**src/rtl/edge_det_filt.sv**
```systemverilog
// rtl/edge_det_filt.sv - multi-channel filtered edge detector with pending flags, event counters and irq
module edge_det_filt #(
    parameter int CHANNELS   = 4,
    parameter int STAGE      = 2,
    parameter int FILT_WIDTH = 4,
    parameter int CNT_WIDTH  = 8
) (
    input  logic                          clk_i,
    input  logic                          rst_n_i,
    input  logic [CHANNELS-1:0]           dat_i,
    input  logic [2*CHANNELS-1:0]         mode_i,
    input  logic [FILT_WIDTH-1:0]         filt_thr_i,
    input  logic [CHANNELS-1:0]           clr_i,
    output logic [CHANNELS-1:0]           dat_o,
    output logic [CHANNELS-1:0]           re_o,
    output logic [CHANNELS-1:0]           fe_o,
    output logic [CHANNELS-1:0]           evt_o,
    output logic [CHANNELS-1:0]           pend_o,
    output logic [CHANNELS*CNT_WIDTH-1:0] cnt_o,
    output logic                          irq_o
);

    // synchronised input levels feeding the filters
    logic [CHANNELS-1:0] s;

    generate
        if (STAGE == 0) begin : g_nosync
            assign s = dat_i;
        end else begin : g_sync
            logic [CHANNELS-1:0] sync_q [STAGE];

            // shift raw inputs through the synchroniser chain
            always_ff @(posedge clk_i) begin
                if (!rst_n_i) begin
                    for (int k = 0; k < STAGE; k++) sync_q[k] <= '0;
                end else begin
                    sync_q[0] <= dat_i;
                    for (int k = 1; k < STAGE; k++) sync_q[k] <= sync_q[k-1];
                end
            end

            assign s = sync_q[STAGE-1];
        end
    endgenerate

    for (genvar i = 0; i < CHANNELS; i++) begin : g_ch
        logic                  lvl_q;
        logic [FILT_WIDTH-1:0] fc_q;
        logic                  pend_q;
        logic [CNT_WIDTH-1:0]  cnt_q;
        logic [1:0]            mode;
        logic                  upd;

        assign mode = mode_i[2*i+1:2*i];
        // ">=" lets a threshold lowered mid-count take effect at once; gated so no pulse escapes during reset
        assign upd  = rst_n_i && (s[i] != lvl_q) && (fc_q >= filt_thr_i);

        assign re_o[i]  = upd & s[i];
        assign fe_o[i]  = upd & ~s[i];
        // mode bit 0 qualifies rising edges, bit 1 falling edges
        assign evt_o[i] = (mode[0] & re_o[i]) | (mode[1] & fe_o[i]);

        // glitch filter: accept a new level only after it persisted thr+1 cycles
        always_ff @(posedge clk_i) begin
            if (!rst_n_i) begin
                lvl_q <= 1'b0;
                fc_q  <= '0;
            end else if (s[i] == lvl_q) begin
                fc_q <= '0;
            end else if (upd) begin
                lvl_q <= s[i];
                fc_q  <= '0;
            end else begin
                fc_q <= fc_q + FILT_WIDTH'(1);
            end
        end

        // sticky pending flag; a same-cycle event wins over clear
        always_ff @(posedge clk_i) begin
            if (!rst_n_i)      pend_q <= 1'b0;
            else if (evt_o[i]) pend_q <= 1'b1;
            else if (clr_i[i]) pend_q <= 1'b0;
        end

        // saturating event counter; clear with a same-cycle event restarts at one
        always_ff @(posedge clk_i) begin
            if (!rst_n_i) begin
                cnt_q <= '0;
            end else if (clr_i[i]) begin
                cnt_q <= evt_o[i] ? CNT_WIDTH'(1) : '0;
            end else if (evt_o[i] && (cnt_q != {CNT_WIDTH{1'b1}})) begin
                cnt_q <= cnt_q + CNT_WIDTH'(1);
            end
        end

        assign dat_o[i]                            = lvl_q;
        assign pend_o[i]                           = pend_q;
        assign cnt_o[CNT_WIDTH*i +: CNT_WIDTH]     = cnt_q;
    end

    assign irq_o = |pend_o;

endmodule

```
**config.mk**
```make
export PLATFORM = ihp-sg13g2
export DESIGN_NAME = edge_det_filt
export DESIGN_NICKNAME = d
export VERILOG_FILES = /design/src/rtl/edge_det_filt.sv
export SDC_FILE = /design/constraint.sdc
export NUM_CORES = 1
export LEC_CHECK = 0
export BUFFER_PORTS_ARGS = -buffer_cell sg13g2_buf_2
export CAP_MARGIN = 10
export CORE_UTILIZATION = 48
export CTS_CLUSTER_DIAMETER = 40
export CTS_CLUSTER_SIZE = 8
export DETAILED_ROUTE_END_ITERATION = 10
export PLACE_DENSITY = 0.75
export SLEW_MARGIN = 5
export SYNTH_ARGS = -nofsm -noshare
export SYNTH_HDL_FRONTEND = slang
export SYNTH_SLANG_ARGS = --single-unit
```
**constraint.sdc**
```tcl
create_clock -name clk_i -period 2.61 [get_ports clk_i]
set_input_delay 0.1305 -clock clk_i [delete_from_list [all_inputs] [get_ports clk_i]]
set_output_delay 0.1305 -clock clk_i [all_outputs]
set_load 0.03 [all_outputs]
```
**ihp-sg13g2_excerpts/config.mk**
```make
# Excerpt of ihp-sg13g2/config.mk
# The design's config.mk overrides what is set with ?=.
export DONT_USE_CELLS += \
sg13g2_lgcp_1 \
sg13g2_sighold \
sg13g2_slgcp_1 \
sg13g2_dfrbp_2
export IO_PLACER_V ?= Metal2
export IO_PLACER_H ?= Metal3
export MIN_ROUTING_LAYER    ?= Metal2
export MAX_ROUTING_LAYER    ?= Metal5
```
**ihp-sg13g2_excerpts/tech.lef**
```lef
# Excerpt of ihp-sg13g2/lef/sg13g2_tech.lef
LAYER Metal1
  TYPE ROUTING ;
  DIRECTION HORIZONTAL ;
  PITCH 0.42 ;
  WIDTH 0.16 ;
END Metal1
LAYER Metal2
  TYPE ROUTING ;
  DIRECTION VERTICAL ;
  PITCH 0.48 ;
  WIDTH 0.20 ;
END Metal2
LAYER Metal3
  TYPE ROUTING ;
  DIRECTION HORIZONTAL ;
  PITCH 0.42 ;
  WIDTH 0.20 ;
END Metal3
LAYER Metal4
  TYPE ROUTING ;
  DIRECTION VERTICAL ;
  PITCH 0.48 ;
  WIDTH 0.20 ;
END Metal4
LAYER Metal5
  TYPE ROUTING ;
  DIRECTION HORIZONTAL ;
  PITCH 0.42 ;
  WIDTH 0.20 ;
END Metal5
# Excerpt of ihp-sg13g2/lef/sg13g2_stdcell.lef
SITE CoreSite
  CLASS CORE ;
  SIZE 0.48 BY 3.78 ;
END CoreSite
```
**ihp-sg13g2_excerpts/setRC.tcl**
```tcl
# Excerpt of ihp-sg13g2/setRC.tcl
# kohm/um and pF/um, for estimates until the routed wires are extracted.
set_layer_rc -layer Metal2 -resistance 2.53519E-03 -capacitance 1.69121E-04
set_layer_rc -layer Metal3 -resistance 1.54329E-03 -capacitance 1.82832E-04
set_layer_rc -layer Metal4 -resistance 6.31424E-04 -capacitance 1.66454E-04
set_layer_rc -layer Metal5 -resistance 6.84051E-04 -capacitance 8.57431E-05
set_wire_rc -signal -resistance 2.07259E-03 -capacitance 1.73072E-04
set_wire_rc -clock -resistance 2.48603E-03 -capacitance 1.44812E-04
```
**ihp-sg13g2_excerpts/cells.lib**
```liberty
/* Parts of the Liberty data used for synthesis and timing (excerpt, values as in the source).
   Cells: for some kinds of gate, the type with the most total area after synthesis (run 1). Some
   cells of the worst setup path after synthesis (run 1) are included. Delay tables are given for
   some arcs of that path. Of an arc's conditions, only those that set its delay on the path are
   kept. The other tables are samples, cut to their first index points. Other cells, attributes and
   tables are omitted. */
/* ihp-sg13g2/lib/sg13g2_stdcell_typ_1p20V_25C.lib */
library (sg13g2_stdcell_typ_1p20V_25C) {
  delay_model : table_lookup;
  capacitive_load_unit (1,pf);
  leakage_power_unit : "1pW";
  time_unit : "1ns";
  voltage_unit : "1V";
  nom_temperature : 25;
  nom_voltage : 1.2;
  operating_conditions (sg13g2_stdcell_typ_1p20V_25C) {
    process : 1;
    temperature : 25;
    voltage : 1.2;
  }
  power_lut_template (POWER_7x7ds1) {
    variable_1 : input_transition_time;
    variable_2 : total_output_net_capacitance;
  }
  lu_table_template (TIMING_DELAY_7x7ds1) {
    variable_1 : input_net_transition;
    variable_2 : total_output_net_capacitance;
  }
  power_lut_template (passive_POWER_7x1ds1) {
    variable_1 : input_transition_time;
  }
  cell (sg13g2_a221oi_1) {
    area : 14.5152;
    pin (Y) {
      direction : "output";
      function : "!((A1*A2)+(B1*B2)+C1)";
      max_capacitance : 0.3;
      timing () {
        related_pin : "B1";
        timing_sense : negative_unate;
        timing_type : combinational;
        when : "(A1 * !A2 * B2 * !C1)";
        cell_rise (TIMING_DELAY_7x7ds1) {
          index_1 ("0.0186, 0.0966, 0.174, 0.3294, 0.6408, 1.263, 2.5074");
          index_2 ("0.001, 0.0234, 0.039, 0.0648, 0.108, 0.18, 0.3");
          values ( \
            "0.0954356, 0.296232, 0.433787, 0.660945, 1.04095, 1.67418, 2.72955", \
            "0.122105, 0.32595, 0.464102, 0.691878, 1.0722, 1.70558, 2.76193", \
            "0.141586, 0.351917, 0.490416, 0.718543, 1.0994, 1.73289, 2.78956", \
            "0.169938, 0.40228, 0.54362, 0.772564, 1.15366, 1.78748, 2.84372", \
            "0.207464, 0.48954, 0.64349, 0.881386, 1.26593, 1.90095, 2.95675", \
            "0.254606, 0.618826, 0.801697, 1.06937, 1.4767, 2.12261, 3.17955", \
            "0.323366, 0.80188, 1.03714, 1.36095, 1.83484, 2.5348, 3.6255" \
          );
        }
      }
    }
    pin (A1) {
      direction : "input";
      capacitance : 0.00296655;
    }
    pin (A2) {
      direction : "input";
      capacitance : 0.00300247;
    }
    pin (B1) {
      direction : "input";
      capacitance : 0.00292453;
    }
    pin (B2) {
      direction : "input";
      capacitance : 0.00302059;
    }
    pin (C1) {
      direction : "input";
      capacitance : 0.0028559;
    }
  }
  cell (sg13g2_and2_1) {
    area : 9.072;
    cell_leakage_power : 137.61;
    pin (X) {
      direction : "output";
      function : "(A*B)";
      max_capacitance : 0.3;
    }
    pin (A) {
      direction : "input";
      capacitance : 0.00254256;
    }
    pin (B) {
      direction : "input";
      capacitance : 0.00253612;
    }
  }
  cell (sg13g2_buf_4) {
    area : 14.5152;
    pin (X) {
      direction : "output";
      function : "A";
      max_capacitance : 1.2;
      timing () {
        related_pin : "A";
        timing_sense : positive_unate;
        timing_type : combinational;
        cell_fall (TIMING_DELAY_7x7ds1) {
          index_1 ("0.0186, 0.0966, 0.174, 0.3294, 0.6408, 1.263, 2.5074");
          index_2 ("0.001, 0.0936, 0.156, 0.2592, 0.432, 0.72, 1.2");
          values ( \
            "0.0624446, 0.126646, 0.162059, 0.219971, 0.3164, 0.47678, 0.744084", \
            "0.0998451, 0.165055, 0.200625, 0.258456, 0.354944, 0.515315, 0.782426", \
            "0.124525, 0.191821, 0.227359, 0.285247, 0.381483, 0.541902, 0.809068", \
            "0.159644, 0.231784, 0.267445, 0.325087, 0.421314, 0.581694, 0.848629", \
            "0.206049, 0.287523, 0.324136, 0.381138, 0.476863, 0.636349, 0.903047", \
            "0.260422, 0.356317, 0.393672, 0.451581, 0.546171, 0.704788, 0.970741", \
            "0.316414, 0.433542, 0.476436, 0.536923, 0.632485, 0.792146, 1.05667" \
          );
        }
      }
    }
    pin (A) {
      direction : "input";
      capacitance : 0.00370215;
    }
  }
  cell (sg13g2_dfrbpq_1) {
    area : 48.9888;
    cell_leakage_power : 510.516;
    pin (Q) {
      direction : "output";
      function : "IQ";
      max_capacitance : 0.3;
    }
    pin (CLK) {
      direction : "input";
      capacitance : 0.00276968;
      internal_power () {
        rise_power (passive_POWER_7x1ds1) {
          index_1 ("0.0186, 0.0966, 0.174");
          values ( \
            "0.0110468, 0.0106605, 0.0106869" \
          );
        }
      }
    }
    pin (D) {
      direction : "input";
      capacitance : 0.00141962;
    }
    pin (RESET_B) {
      direction : "input";
      capacitance : 0.00508666;
    }
    ff (IQ,IQN) {
      clear : "RESET_B'";
      clocked_on : "CLK";
      next_state : "D";
    }
  }
  cell (sg13g2_mux2_1) {
    area : 18.144;
    cell_leakage_power : 246.339;
    pin (X) {
      direction : "output";
      function : "(!S*A0)+(S*A1)";
      max_capacitance : 0.3;
      internal_power () {
        related_pin : "S";
        rise_power (POWER_7x7ds1) {
          index_1 ("0.0186, 0.0966, 0.174");
          index_2 ("0.001, 0.0234");
          values ( \
            "0.00907677, 0.00945737", \
            "0.00898543, 0.00934673", \
            "0.00895423, 0.00924473" \
          );
        }
      }
    }
    pin (A0) {
      direction : "input";
      capacitance : 0.00278055;
    }
    pin (A1) {
      direction : "input";
      capacitance : 0.00288461;
    }
    pin (S) {
      direction : "input";
      capacitance : 0.00505031;
    }
  }
}
```
# Use of the excerpt's cells after synthesis (run 1)
[synth_cells_by_type] cell="dfrbpq_1" count=64 total_area_um2=3135.3
[synth_cells_by_type] cell="mux2_1" count=18 total_area_um2=326.6
[synth_cells_by_type] cell="and2_1" count=33 total_area_um2=299.4
[synth_cells_by_type] cell="a221oi_1" count=12 total_area_um2=174.2
[synth_cells_by_type] cell="buf_4" count=5 total_area_um2=72.6
[synth_cells_by_type] cell="types not in the excerpt (28)" count=300 total_area_um2=2890.2
[synth_cells_by_type] cell="all cells" count=432 total_area_um2=6898.2

# Cell delays on the worst setup path before layout (run 1)
# OpenSTA, ideal clock, no wires.
[synth_path_start] path_type="input to register" port_arrival_ns=0.1305
[synth_path_arcs] cell="buf_8" pins="A to X" edge_in_out="fall to fall" input_transition_ns=0.0000 output_load_pF=0.0191 cell_delay_ns=0.0605
[synth_path_arcs] cell="nand2b_1" pins="A_N to Y" edge_in_out="fall to fall" input_transition_ns=0.0222 output_load_pF=0.0029 cell_delay_ns=0.0724
[synth_path_arcs] cell="a221oi_1" pins="B1 to Y" edge_in_out="fall to rise" input_transition_ns=0.0384 output_load_pF=0.0069 cell_delay_ns=0.1555
[synth_path_arcs] cell="o21ai_1" pins="A1 to Y" edge_in_out="rise to fall" input_transition_ns=0.1554 output_load_pF=0.0123 cell_delay_ns=0.1431
[synth_path_arcs] cell="buf_4" pins="A to X" edge_in_out="fall to fall" input_transition_ns=0.1030 output_load_pF=0.0314 cell_delay_ns=0.1234
[synth_path_arcs] cell="a21oi_1" pins="A2 to Y" edge_in_out="fall to rise" input_transition_ns=0.0409 output_load_pF=0.0327 cell_delay_ns=0.2498
[synth_path_arcs] cell="a21o_1" pins="B1 to X" edge_in_out="rise to rise" input_transition_ns=0.2930 output_load_pF=0.0014 cell_delay_ns=0.1322
[synth_path_end] arrival_ns=1.0675 t_required_ns=2.4902 setup_slack_ns=1.4227

==> impl_metrics.toml, run 1 <==
[final_layout]
seq_area_sq_um = 3140
diodes = 0
fillers = 735
instances_no_fill = 575
final_nets = 599
areaGrowthSynthToFinish_pct = 19.8
drive_gt1_frac = 0.167
multi_input_area_sq_um = 3270

[setup_path]
cp_top_family = "compound AO/OA/AOI/OAI gates"
path_buf_inv = 2
crit_path_max_incr_delay_ps = 240
worst_setup_path_end_kind = "output port"
path_cells = "nand2b_1 -> a221oi_1 -> o21ai_1 -> buf_1 -> a21oi_1 -> buf_2"
cp_max_fo = 8
critPathRequiredTime_ps = 2480
r2r-end = "g_ch[1].cnt_q[3]"
crit_arrival_ps = 1560
crit_path_top_delay_cell = "o21ai_1"
reg2reg_from = "g_ch[1].fc_q[0]"
crit_path_start = "g_ch[2].fc_q[1]"
start_kind = "flop"
rr_worst_depth = 6
rrSetupSlack_ps = 1210
criticalPathCategory = "reg -> out"

[sta]
tightestPinTransition_ps = 393
finalHoldViolations = 0
finalMaxSlewViolations = 0
setup_tns_ps = 0
period_share = 0.649
rsz0062_at_grt = "false"
finalWorstSetupSlack_ps = 916
drv_fanout = 1
clock.fmax_mhz = 590
setup_violations = 0
slew_headroom = 0.843
min_period_ps = 1690
fin_skew_ps = 4.39

[cts]
cts.repair.resized = 0
cts_max_level = 4
cts_buffers = 17
tritoncts = "built"
clkLatencyLatePin_ps = 330
cts_sinks = 64
post-cts-setup-buffers = 0
clkTransAtPathRegs_ps = 30
holdBufCountCts = 5
clock_path_buffers = 2
cts-root-buf = "buf_4"

[worst_hold_path]
min_from = "clr_i[1]"
hold_depth = 3
hold_path_class = "in -> reg"
holdPathEnd = "g_ch[1].cnt_q[0]"

[synthesis]
synth_comb_area_leader = "simple AND/OR/NAND/NOR gates"
synth-simple-area-share = 0.283
ys_seq_area_frac = 0.455
synth_compound_area_frac = 0.118
synthMuxAreaShare = 0.0473
synth_warnings = 1
ys_ff_latch = 64
synth_xor_area_frac = 0.0253
syn_inst = 432
avgSynthCellArea_sq_um = 16.0
syn_area_sq_um = 6900
ys_types = 33

[power_and_ir_drop]
p_leak_nw = 403
power_frac_seq = 0.620
p_comb_frac = 0.040
p_int_mw = 1.83
power_frac_clock = 0.341
irDropWorstVdd_uv = 3780
totalPowerFinal_mw = 2.16
p_sw_frac = 0.154
power.density_nw_per_um2 = 262
p_sw_uw = 333

[grt]
grt_pass1_vias = 3291
track_usage = 0.0754
grt_max_degree = 17
antenna_found_initial = 0
grt_overflow_total = 0
grt_pass1_wl_um = 20700

[route]
first_pass_iters = 4
totalWireLength_um = 12700
viasPerCell = 5.70
vias = 3276
ant_nets = 0
drtIter0Drc = 234
wl_per_cell_um = 22.2
drc = 0

[die]
dieArea_sq_um = 24000
nWellTaps = 0
io_pins = 75
die_y_um = 155
core_area_sq_um = 14000
rows = 31
start_util = 0.493
die_w_um = 155

[placement]
port_buffers = 74
dp.cells = 552
place_ws_ps = 1140
dp_hpwl_um = 9900
gp_congestion = 0.492

[run]
drv_cap = 0

[status]
status = "finished with violations"
violations = "fanout limit"
-- metal layers --
layer / track usage / wire, um / vias to the layer above
Metal2: 0.199 / 7040 / 1438
Metal1: - / - / 1773
Metal4: 0.000572 / 359 / 0
Metal5: 0 / 0 / -
Metal3: 0.113 / 5340 / 65
-- tightest hold or removal path, cell delays in order --
cell and delay [ps]:
buf_2 60, nand2b_1 80, a221oi_1 70
-- synth_stat cells --
library cell,n,area share
dfrbpq_1,64,0.45
and2_1,33,0.043
a21oi_1,30,0.039
nor2_1,30,0.032
inv_1,27,0.021
nand3_1,23,0.030
nand2_1,21,0.022
mux2_1,18,0.047
nor3_1,18,0.024
nor2b_1,16,0.021
a21o_1,15,0.028
o21ai_1,15,0.020
and3_1,14,0.026
buf_1,14,0.015
nand2b_1,13,0.017
a221oi_1,12,0.025
nand4_1,10,0.016
and4_1,9,0.019
nand3b_1,8,0.015
xnor2_1,8,0.017
buf_2,5,0.0066
buf_4,5,0.011
buf_8,5,0.017
a22oi_1,4,0.0063
xor2_1,4,0.0084
nor4_1,3,0.0047
nand2_2,2,0.0032
nand2b_2,1,0.0021
nor3_2,1,0.0024
nor4_2,1,0.0032
or2_1,1,0.0013
or4_1,1,0.0021
tiehi,1,0.0011
-- flip-flops by register name (all words and copies together) (netlist names) --
signal         cells
g_ch.lvl_q         4
g_ch.cnt_q        32
g_sync.sync_q      8
g_ch.pend_q        4
g_ch.fc_q         16
-- area by class of cell --
type,instances,area share
repair buffers,92,0.104
tie cells,64,0.0562
flip-flops and latches,64,0.379
clock buffers,17,0.0474
multi-input cells,311,0.396
inverters,27,0.0178
-- power groups by stage --
stage / logic, mW / registers (mW) / clock network (mW)
5_1_grt: 0.0968 / 1.34 / 0.796
6_report: 0.0856 / 1.34 / 0.737
3_5_place_dp: 0.0784 / 1.35 / 0
3_3_place_gp: 0.0768 / 1.35 / 0
4_1_cts: 0.0833 / 1.34 / 0.753
2_1_floorplan: 0.0608 / 1.35 / 0
-- cell families (layout without fill, tap and decap cells) --
| kind of cell | after synthesis | after routing |
|---|---|---|
| AOI/OAI and AO/OA | 76 | 76 |
| xor gates and xnor gates | 12 | 12 |
| buffers and inverters | 56 | 136 |
| DFF | 64 | 64 |
| muxes | 18 | 18 |
| other | 1 | 64 |
| and+or+nand+nor | 205 | 205 |
-- cell usage in the layout, fill, tap and decap left out, types with 13 or more instances in the layout --
cell type / count
mux2_1: 18
nor2b_1: 16
nand3_1: 23
o21ai_1: 15
dfrbpq_1: 64
tiehi: 64
and2_1: 33
nor3_1: 18
and3_1: 14
nor2_1: 30
nand2_1: 21
a21o_1: 15
buf_8: 16
inv_1: 27
buf_2: 74
a21oi_1: 30
nand2b_1: 13
-- through the flow --
step	cell area, sq um	hold WS (ps)	util
2_1_floorplan	7360	222	-
3_3_place_gp	7780	251	0.555
3_5_place_dp	7780	253	0.555
4_1_cts	8250	2.55	0.589
5_1_grt	8270	28.0	0.590
6_report	8270	46.6	0.590
-- worst max path at each step --
stage / endpoint / slack, ps / cells after the start
final: evt_o[2] / 920 / 6
after global routing: evt_o[3] / 740 / 6
after CTS: evt_o[2] / 900 / 6
after detailed placement: g_ch[2].cnt_q[6] / 1140 / 7
after global placement: g_ch[2].cnt_q[6] / 1200 / 7
after floorplan: g_ch[3].pend_q / 1420 / 7
Power figures use the tool's default switching activity.
==> inputs of run 2 (changes only) <==
==> constraint.sdc (replaced) <==
create_clock -name clk_i -period 1.8 [get_ports clk_i]
set_input_delay 0.09 -clock clk_i [delete_from_list [all_inputs] [get_ports clk_i]]
set_output_delay 0.09 -clock clk_i [all_outputs]
set_load 0.03 [all_outputs]
==> run 2 against run 1 <==
Compared with the run above: the flow still finishes with violations (fanout limit); via count grew 1.3%; critical endpoint is now evt_o[1]; first-iteration DRC count grew 8.5%; power grew 45%; clock-buffer cell count is the same; highest routed layer unchanged.
==> impl_metrics.toml, run 2 (synthesis results as in run 1) <==
[cts]
tritoncts = "built"
cts_max_level = 4
clkTransAtPathRegs_ps = 30
cts_sinks = 64
clock_path_buffers = 2
cts_buffers = 17
clkLatencyLatePin_ps = 330
post-cts-setup-buffers = 0
cts-root-buf = "buf_4"

[sta]
clock.fmax_mhz = 613
whs_ps = 26.0
finalMaxSlewViolations = 0
finalHoldViolations = 0
drv_fanout = 1
period_share = 0.906
setup_violations = 0
setup_tns_ps = 0
tightestPinTransition_ps = 462
min_period_ps = 1630
slew_headroom = 0.816
fin_skew_ps = 3.16
finalWorstSetupSlack_ps = 169
rsz0062_at_grt = "false"

[route]
wl_per_cell_um = 22.0
drc = 0
wl_metal4_um = 326
viasPerCell = 5.70
totalWireLength_um = 12800
ant_nets = 0
first_pass_iters = 4
drtIter0Drc = 254
vias = 3317
wl_metal2_um = 7130
wl_metal3_um = 5370

[power_and_ir_drop]
irDropWorstVdd_uv = 6140
power_frac_clock = 0.338
p_int_mw = 2.65
power_frac_seq = 0.621
p_sw_frac = 0.152
p_sw_uw = 474
totalPowerFinal_mw = 3.13
p_leak_nw = 392
power.density_nw_per_um2 = 376
p_comb_frac = 0.041

[grt]
grt_overflow_total = 0
grtUsagemetal2 = 0.196
use_metal4 = 0.00152
antenna_found_initial = 0
top_usage_layer = "Metal2"
grt_max_degree = 17
grt_pass1_wl_um = 20900
track_usage = 0.0763
grt_pass1_vias = 3407
metal3_usage = 0.117

[placement]
dp_hpwl_um = 10000
place_ws_ps = 415
port_buffers = 74
gp_congestion = 0.494

[final_layout]
top_register = "g_ch.cnt_q"
diodes = 0
final_nets = 606
final_cell_mix = "74 x buf_2, 64 x dfrbpq_1, 64 x tiehi"
final_common_cell = "buf_2"
fillers = 766
drive_gt1_frac = 0.167
areaGrowthSynthToFinish_pct = 20.8
largest_reg_flops = 32
largestRegisters = "g_ch.cnt_q x32, g_ch.fc_q x16, g_sync.sync_q x8"
final_core_util = 0.595

[die]
dieArea_sq_um = 24000
start_util = 0.493
die_y_um = 155
die_w_um = 155
nWellTaps = 0
rows = 31
core_area_sq_um = 14000
io_pins = 75

[setup_path]
crit_arrival_ps = 1540
start_kind = "flop"
crit_path_top_delay_cell = "o21ai_1"
reg2reg_from = "g_ch[2].lvl_q"
r2r-end = "g_ch[2].cnt_q[3]"
criticalPathCategory = "reg -> out"
cp_max_fo = 6
crit_path_max_incr_delay_ps = 270
critPathRequiredTime_ps = 1710
path_cells = "nand2b_1 -> a221oi_1 -> o21ai_1 -> buf_1 -> and3_1 -> buf_2"
worst_setup_path_end_kind = "output port"
rrSetupSlack_ps = 380
rr_worst_depth = 5

[status]
status = "finished with violations"
violations = "fanout limit"

[worst_hold_path]
hold_path_class = "in -> reg"
min_from = "clr_i[2]"
hold_depth = 3
holdPathEnd = "g_ch[2].cnt_q[0]"

[run]
drv_cap = 0
[run 2: stage by stage]
stage               area [sq um]  std cells
global route                8330        582
floorplan                   7360        495
finish                      8330        582
CTS                         8310        581
detailed placement          7820        558
global placement            7820        558
[run 2: layout make-up]
| cell class | instances | area [sq um] | share of cell area |
|---|---|---|---|
| repair buffers | 99 | 916 | 0.110 |
| tie cells | 64 | 464 | 0.0558 |
| multi-input cells | 311 | 3270 | 0.393 |
| inverters | 27 | 147 | 0.0176 |
| clock buffers | 17 | 392 | 0.0470 |
| flip-flops and latches | 64 | 3140 | 0.376 |
[run 2: worst max-delay path by stage]
stage | slack [ps] | cells after the start | to | from
final | 170 | 6 | evt_o[1] | g_ch[1].fc_q[1]
after global routing | 20 | 6 | evt_o[1] | g_ch[1].fc_q[1]
after CTS | 160 | 6 | evt_o[1] | g_ch[1].fc_q[1]
after detailed placement | 410 | 5 | g_ch[2].cnt_q[3] | g_ch[2].lvl_q
after global placement | 430 | 5 | g_ch[0].cnt_q[3] | g_ch[0].lvl_q
after floorplan | 620 | 6 | g_ch[3].pend_q | g_ch[3].fc_q[1]
[run 2: power groups by stage]
stage / logic (mW) / registers, mW / clock network (mW)
final: 0.128 / 1.94 / 1.06
after global routing: 0.145 / 1.94 / 1.16
after CTS: 0.124 / 1.94 / 1.09
after detailed placement: 0.116 / 1.96 / 0
after global placement: 0.113 / 1.96 / 0
after floorplan: 0.0882 / 1.96 / 0
[run 2: layer usage]
metal,up-vias,part of all wire
Metal1,1789,-
Metal2,1449,0.56
Metal3,79,0.42
Metal5,-,0
Metal4,0,0.025
[run 2: repair_timing]
action,4_1_cts,5_1_grt
gates resized for setup,0,1
hold buffers,6,1
endpoints found under the setup margin,0,2
endpoints found under the hold margin,6,1
[run 2: critical path, delay by kind of cell (launching register included)]
kind	cells	cell delay (ps)
flip-flops	1	220
AO/OA/AOI/OAI	2	360
AND/OR/NAND/NOR	2	300
buffers and inverters	2	330
==> inputs of run 3 (changes only) <==
--- a/config.mk
+++ b/config.mk
@@ -11,7 +11,7 @@
 export CTS_CLUSTER_DIAMETER = 40
 export CTS_CLUSTER_SIZE = 8
 export DETAILED_ROUTE_END_ITERATION = 10
-export PLACE_DENSITY = 0.75
+export PLACE_DENSITY = 0.79
 export SLEW_MARGIN = 5
 export SYNTH_ARGS = -nofsm -noshare
 export SYNTH_HDL_FRONTEND = slang
==> run 3 against run 2 <==
Compared with the run above: global-route usage is 0.087 points higher; the flow still finishes with violations (fanout limit); via count up 0.93%; combinational power is essentially flat; non-clock buffer count is 3 lower; critical path depth is the same; flip-flop and latch count is the same; first-iteration DRC count up 5.1%; final cell count down 0.52%; maximum frequency down 0.35%; clock-buffer cell count is the same; hold slack lost 4.7 ps; largest cell class unchanged; sequential power about the same.
==> impl_metrics.toml, run 3 (synthesis results as in run 1) <==
[status]
status = "finished with violations"
violations = "fanout limit"

[sta]
fin_skew_ps = 6.08
drv_fanout = 1
setup_tns_ps = 0
setup_violations = 0
min_period_ps = 1640
tightestPinTransition_ps = 384
finalMaxSlewViolations = 0
rsz0062_at_grt = "false"
period_share = 0.909
clock.fmax_mhz = 611
finalHoldViolations = 0
slew_headroom = 0.847

[final_layout]
top_register = "g_ch.cnt_q"
final_nets = 603
seq_area_sq_um = 3140
diodes = 0
final_core_util = 0.592
largest_reg_flops = 32
areaGrowthSynthToFinish_pct = 20.2
final_cell_mix = "77 x buf_2, 64 x dfrbpq_1, 64 x tiehi"
largestRegisters = "g_ch.cnt_q x32, g_ch.fc_q x16, g_sync.sync_q x8"
fillers = 795
final_common_cell = "buf_2"
multi_input_area_sq_um = 3270
drive_gt1_frac = 0.171

[route]
ant_nets = 0
wl_per_cell_um = 22.5
totalWireLength_um = 13100
wl_metal3_um = 5660
wl_metal4_um = 399
drtIter0Drc = 267
first_pass_iters = 4
vias = 3348
viasPerCell = 5.78
drc = 0
wl_metal2_um = 6990

[setup_path]
cp_max_fo = 6
cp_top_family = "compound AO/OA/AOI/OAI gates"
path_buf_inv = 1
criticalPathCategory = "reg -> out"
critPathRequiredTime_ps = 1710
path_cells = "nand2b_1 -> a221oi_1 -> o21ai_1 -> nand2_1 -> and3_1 -> buf_2"
start_kind = "flop"
worst_setup_path_end_kind = "output port"
crit_path_max_incr_delay_ps = 240
crit_arrival_ps = 1550
crit_path_top_delay_cell = "o21ai_1"

[placement]
gp_congestion = 0.486
dp_hpwl_um = 10100
port_buffers = 74

[die]
rows = 31
start_util = 0.493
core_area_sq_um = 14000
io_pins = 75
nWellTaps = 0
die_y_um = 155
dieArea_sq_um = 24000
die_w_um = 155

[cts]
cts_max_level = 4
tritoncts = "built"
clock_path_buffers = 2
clkTransAtPathRegs_ps = 30
cts_sinks = 64
cts-root-buf = "buf_4"
cts_buffers = 17
cts.repair.resized = 0
clkLatencyLatePin_ps = 340

[power_and_ir_drop]
p_leak_nw = 390
power.density_nw_per_um2 = 376
irDropWorstVdd_uv = 6940
totalPowerFinal_mw = 3.12

[run]
drv_cap = 0

[grt]
antenna_found_initial = 0
grt_max_degree = 17
grt_pass1_vias = 3427
grt_pass1_wl_um = 21400
track_usage = 0.0772
grt_overflow_total = 0

[worst_hold_path]
hold_path_class = "in -> reg"
run 3: cell types whose count changed in the layout (fill, tap and decap cells not counted):
cell / change
dlygate4sd3_1: -2
nand2_1: +1
buf_1: -4
nand2_2: -1
buf_2: +3
run 3: power by group:
group / total (mW) / switching, mW / internal (mW)
combinational: 0.125 / 0.0785 / 0.0460
sequential: 1.94 / 0.00607 / 1.94
clock: 1.05 / 0.384 / 0.668
run 3: worst min-delay path, cell delays in order:
cell and delay (ps):
buf_2 80, nor3_1 40, a21o_1 110
run 3: per-stage QoR:
stage | hold WS [ps] | cell area, sq um | cells | worst slack [ps]
after global routing | 4.32 | 8290 | 579 | 17.9
final | 21.3 | 8290 | 579 | 163
after detailed placement | 249 | 7810 | 556 | 376
after floorplan | 181 | 7360 | 495 | 616
after global placement | 247 | 7810 | 556 | 431
after CTS | 1.47 | 8280 | 578 | 131
run 3: what timing repair did:
action	in CTS	in global routing
hold buffers	5	0
endpoints found under the hold margin	5	0
setup buffers	0	1
endpoints found under the setup margin	0	2
run 3: layer usage:
metal | share of wire | track usage | vias up
Metal1 | - | - | 1787
Metal2 | 0.54 | 0.199 | 1477
Metal3 | 0.43 | 0.118 | 84
Metal4 | 0.031 | 0.000762 | 0
Metal5 | 0 | 0 | -
run 3: layout make-up:
| cell class | instances | share of cell area |
|---|---|---|
| Clock buffer | 17 | 0.0473 |
| Sequential cell | 64 | 0.378 |
| Timing Repair Buffer | 96 | 0.106 |
| Multi-Input combinational cell | 311 | 0.395 |
| Inverter | 27 | 0.0177 |
| Tie cell | 64 | 0.0560 |
run 3: worst paths after layout:
path                       startpoint                  end  slack, ps  cells past startpoint
setup reg to reg        g_ch[2].lvl_q     g_ch[2].cnt_q[3]        420                      5
hold reg to reg   g_sync.sync_q[0][1]  g_sync.sync_q[0][5]        260                      1
setup / recovery      g_ch[0].fc_q[1]              re_o[0]        160                      6
hold / removal               clr_i[2]     g_ch[2].cnt_q[0]         20                      3
